<file path="src/rtl/seq_detector_param.sv">
// Purpose : parametrised serial pattern detector, Mealy flag y plus registered copy y_q and a saturating match counter.
// Latency : y is combinational (0 cycles); y_q and match_count reflect a match after the next rising edge.
// Backpres: none; en qualifies each input bit, and cycles with en=0 are skipped without disturbing the history.
//
// Ports:
//   clk         - system clock, rising edge
//   reset       - asynchronous active-low reset
//   x           - serial data bit
//   en          - bit-valid qualifier; x is consumed only when en=1
//   clr         - synchronous clear of match_count (wins over a same-edge match)
//   y           - combinational match: the current x completes the pattern
//   y_q         - y registered one cycle later
//   match_count - matches since reset/clr, saturating at all-ones
module seq_detector_param #(
    parameter int             LEN     = 4,
    parameter logic [LEN-1:0] PATTERN = 4'b1101,
    parameter bit             OVERLAP = 1'b1,
    parameter int             CNT_W   = 8
) (
    input  logic             clk,
    input  logic             reset,
    input  logic             x,
    input  logic             en,
    input  logic             clr,
    output logic             y,
    output logic             y_q,
    output logic [CNT_W-1:0] match_count
);

    generate
        if (LEN < 2 || LEN > 32) begin : g_len_check
            $error("seq_detector_param: LEN must lie in 2..32");
        end
    endgenerate

    // fill counts valid history bits 0..LEN-1; $clog2(LEN) bits are enough
    localparam int               FW        = $clog2(LEN);
    localparam logic [FW-1:0]    FILL_FULL = FW'(LEN - 1);
    localparam logic [CNT_W-1:0] CNT_MAX   = '1;

    logic [LEN-2:0] hist;     // last LEN-1 consumed bits, newest in bit 0
    logic [FW-1:0]  fill;
    logic [LEN-1:0] window;   // history with the live bit appended

    assign window = {hist, x};

    // A match needs a full history; fill==0 after reset keeps y low during reset.
    assign y = en && (fill == FILL_FULL) && (window == PATTERN);

    always_ff @(posedge clk or negedge reset) begin
        if (!reset) begin
            hist        <= '0;
            fill        <= '0;
            y_q         <= 1'b0;
            match_count <= '0;
        end else begin
            // y is 0 whenever en=0, so y_q naturally drops in skipped cycles
            y_q <= y;

            if (en) begin
                hist <= window[LEN-2:0];
                // Non-overlapping mode forgets the matched bits; the stale
                // hist content is masked by fill until it is refilled.
                if (!OVERLAP && y) begin
                    fill <= '0;
                end else if (fill != FILL_FULL) begin
                    fill <= fill + 1'b1;
                end
            end

            if (clr) begin
                match_count <= '0;
            end else if (y && (match_count != CNT_MAX)) begin
                match_count <= match_count + 1'b1;
            end
        end
    end

endmodule

</file>
<file path="config.mk">
export PLATFORM = asap7
export DESIGN_NAME = seq_detector_param
export DESIGN_NICKNAME = d
export VERILOG_FILES = /design/src/rtl/seq_detector_param.sv
export SDC_FILE = /design/constraint.sdc
export NUM_CORES = 1
export LEC_CHECK = 0
export ABC_AREA = 1
export BUFFER_PORTS_ARGS = -buffer_cell BUFx2_ASAP7_75t_R
export CORE_MARGIN = 1.5
export CORE_UTILIZATION = 61
export CORNER = TC
export CTS_BUF_LIST = BUFx16f_ASAP7_75t_R
export DETAILED_ROUTE_END_ITERATION = 8
export GPL_TIMING_DRIVEN = 0
export PLACE_DENSITY = 0.93
export SYNTH_ARGS = -nofsm -noshare
export SYNTH_HDL_FRONTEND = slang
export SYNTH_SLANG_ARGS = --single-unit
export TNS_END_PERCENT = 30
</file>
<file path="constraint.sdc">
# times in ps, capacitances in fF
create_clock -name clk -period 340 [get_ports clk]
set_clock_uncertainty 5 [all_clocks]
set_input_delay 51 -clock clk [delete_from_list [all_inputs] [get_ports clk]]
set_output_delay 51 -clock clk [all_outputs]
set_load 5 [all_outputs]
</file>
==> results.txt <==
* Status: finished, final reports clean
- Distinct cell type count after synthesis: 20
- Total length of routed wires: 253 um
* CTS tree: done
* Dpl hpwl: 183 um
- The detail route stage leaves a number of antenna-violating nets equal to 0.
* Min Tclk post-route: 269 ps
- Number of setup buffers added after CTS: 0
- The die is 7.84 um wide.
- Vert. Die Dim: 7.84 um
* Max H-tree Level: 1
- Number of placement rows: 17
- Die area: 61.5 um^2
- Via-to-Cell Ratio: 5.55
- Number of global-route vias before repair: 934
- Cell at the slowest stage of the critical path: DFFASRHQNx1_ASAP7_75t_R
- Critical Path, Cell by Cell: NAND3x2 > NOR2x2 > BUFx2
- The number of buffers and inverters on the critical path is 1.
- Dividing the detail-routed wire length by the instance count gives 1.51 um.
- Final hold viol count: 0
- Detailed routing placed a total of 140 um of wire on M3.
* Setup_tns: 0 ps
- IO Port Bufs: 12
- I/O pin count: 15
- Final slew viol count: 0
* Diodes inserted: 0
- For flop-to-flop paths, the worst setup slack is 97 ps.
- Power density normalized to cell area: 9360 mW/mm^2
- Clk sink count: 14
- Leakage power: 12.6 nW
- Sum of internal, switching and leakage power: 166 uW
- Nature of the critical path endpoint: output pin
- Leaving out fill and tap cells, the most frequent cell in the layout is NAND2x1_ASAP7_75t_R.
- Fin nets: 140
- Clock latency on the worst-skew pair: 35 ps
- Max FO, Critical Path: 5
- CTS resizes: 0
* M4 Wirelength: 23 um
* Most used cells in the layout excluding fill and tap cells: 22 x NAND2x1_ASAP7_75t_R, 14 x DFFASRHQNx1_ASAP7_75t_R, 14 x TIEHIx1_ASAP7_75t_R, 13 x INVx1_ASAP7_75t_R, 12 x BUFx2_ASAP7_75t_R
- Hold-fix buffers at CTS: 0
- The detailed router put a total of 82 um of wire on M2.
* Startpoint class of the critical path: flip-flop
- The total area inside the core boundary comes to 22.1 um^2.
- The first global-routing pass estimated 431 um of wire.
* Top cell type's share of synthesized area: 37.1%
* Root buffer selected by CTS: BUFx16f_ASAP7_75t_R
* Highest Clock Rate: 3.72 GHz
* Detailed Routing Iterations Pass 1: 4
* RSZ-0062 raised after global routing: false
* Gate count of the mapped netlist: 105
- The clock passes through at most 2 buffers.
- Cells taking the most area after synthesis: DFFASRHQNx1_ASAP7_75t_R 37%, NAND2x1_ASAP7_75t_R 13%, NOR2x1_ASAP7_75t_R 6.7%
- Maximum capacitance violations: 0
* Kind of cell with the highest combined delay on the critical path: flip-flops
* Area Overhead vs Synth: 24.2%
- In this run the cell area of the synthesized design comes to 14.3 um^2.
* Pin count of the biggest net entering global routing: 15
- Once the floorplan was initialized, standard cells occupied 64.8% of the core.
- Setup violations remaining at the end of the flow were counted as 0.
* Detailed router's first-iteration violation count: 23
* Total of flip-flops plus latches after synthesis: 14
- After layout, the worst path uses 79.0% of the clock period.
- On the worst path, the slowest cell contributes a delay of 81 ps.
- For this run, the total global-route usage over all layers was measured as 5.54%.
- Vias: 933
- Required time at the worst-slack endpoint: 284 ps
- By startpoint and endpoint, the worst setup path is classified as reg2out.
- Counting the buffers created by CTS gives 3.
- Most area-hungry cell type in the Yosys netlist: DFFASRHQNx1_ASAP7_75t_R
- Worst hold path type: in2async
- Measured against its own limit, the worst slew margin works out to 79.5%.
* VDD IR max: 4.84 mV
- For the pin with the worst max-slew slack, the measured transition is 65.5 ps.
- Sequential fraction of the synthesis area: 37.1%
- The total overflow left after global routing is 0.
- At the end of routability-driven placement, the weighted congestion stood at 0.504.
- Mean cell area of the mapped netlist: 0.136 um^2
* Synth warn: 1
- Arrival time of data at the critical path endpoint: 213 ps
- In the routed design, unresolved DRC markers number 0.
* CTS clk-pin slew, worst paths: 9 ps
- Ratio of cells with drive above 1 in the final layout: 26.9%
[cells by family (layout without fill, tap and decap cells)]
group	after synthesis	in the layout	share of synthesized area, %
AOI/OAI and AO/OA	18	18	13.0
buffers and inverters	18	34	7.85
DFF	14	14	37.1
other	1	14	0.306
and+or+nand+nor	54	54	41.7
[synthesized netlist by cell type (all sizes together)]
cell type	instances
NAND3	4
NOR3	4
BUF	2
DFFASRHQN	14
AND2	4
TIEHI	1
INV	16
OAI21	4
OA21	2
NOR2	16
AOI21	5
AO21	7
AND3	1
NAND2	25
[cell type report]
type                            count  area (um^2)
Buffer                              2        0.379
Clock buffer                        3        0.962
Clock inverter                      1       0.0583
Fill cell                          97         4.30
Inverter                           16        0.744
Multi-Input combinational cell     72         7.83
Sequential cell                    14         5.31
Tap cell                           34        0.991
Tie cell                           14        0.612
Timing Repair Buffer               12        0.875
[worst paths after layout]
check	start	endpoint	depth (start not counted)
max in group asynchronous	reset	match_count[6]$_DFFE_PN0P_	1
hold reg to reg	hist[0]$_DFFE_PN0P_	hist[0]$_DFFE_PN0P_	1
setup reg to reg	match_count[0]$_DFFE_PN0P_	match_count[1]$_DFFE_PN0P_	6
hold / removal	reset	match_count[1]$_DFFE_PN0P_	1
setup / recovery	hist[0]$_DFFE_PN0P_	y	3
min in group clk	en	hist[0]$_DFFE_PN0P_	2
[where the power goes]
group | leakage [nW] | internal, mW | switching [mW]
logic | 8.78 | 0.0130 | 0.0219
registers | 2.26 | 0.0406 | 0.00706
clock network | 1.59 | 0.0617 | 0.0219
total | 12.6 | 0.115 | 0.0509
[per-stage QoR]
step,utilization [%],setup WS (ps),hold slack [ps],instances,area (um^2)
after floorplan,-,113,24.8,118,14.9
after global placement,75.9,101,54.4,164,16.7
after detailed placement,75.9,97.2,54.2,164,16.7
after CTS,80.5,71.0,17.3,168,17.8
after global routing,80.5,66.5,18.3,168,17.8
final,80.5,71.4,16.3,168,17.8
[state kept, by name, indices dropped and copies added, names as in the netlist]
| register | flops |
|---|---|
| hist | 3 |
| fill | 2 |
| y_q | 1 |
| match_count | 8 |
[metal layers]
| metal | share of wire (%) | vias up | global-route usage [%] |
|---|---|---|---|
| M3 | 55 | 52 | 12.1 |
| M1 | - | 365 | - |
| M6 | 0 | 0 | 0 |
| M7 | 0 | - | 0 |
| M4 | 9.1 | 11 | 1.86 |
| M5 | 2.8 | 0 | 1.47 |
| M2 | 32 | 505 | 11.4 |
Note: power is estimated with default switching activity, not from simulation.
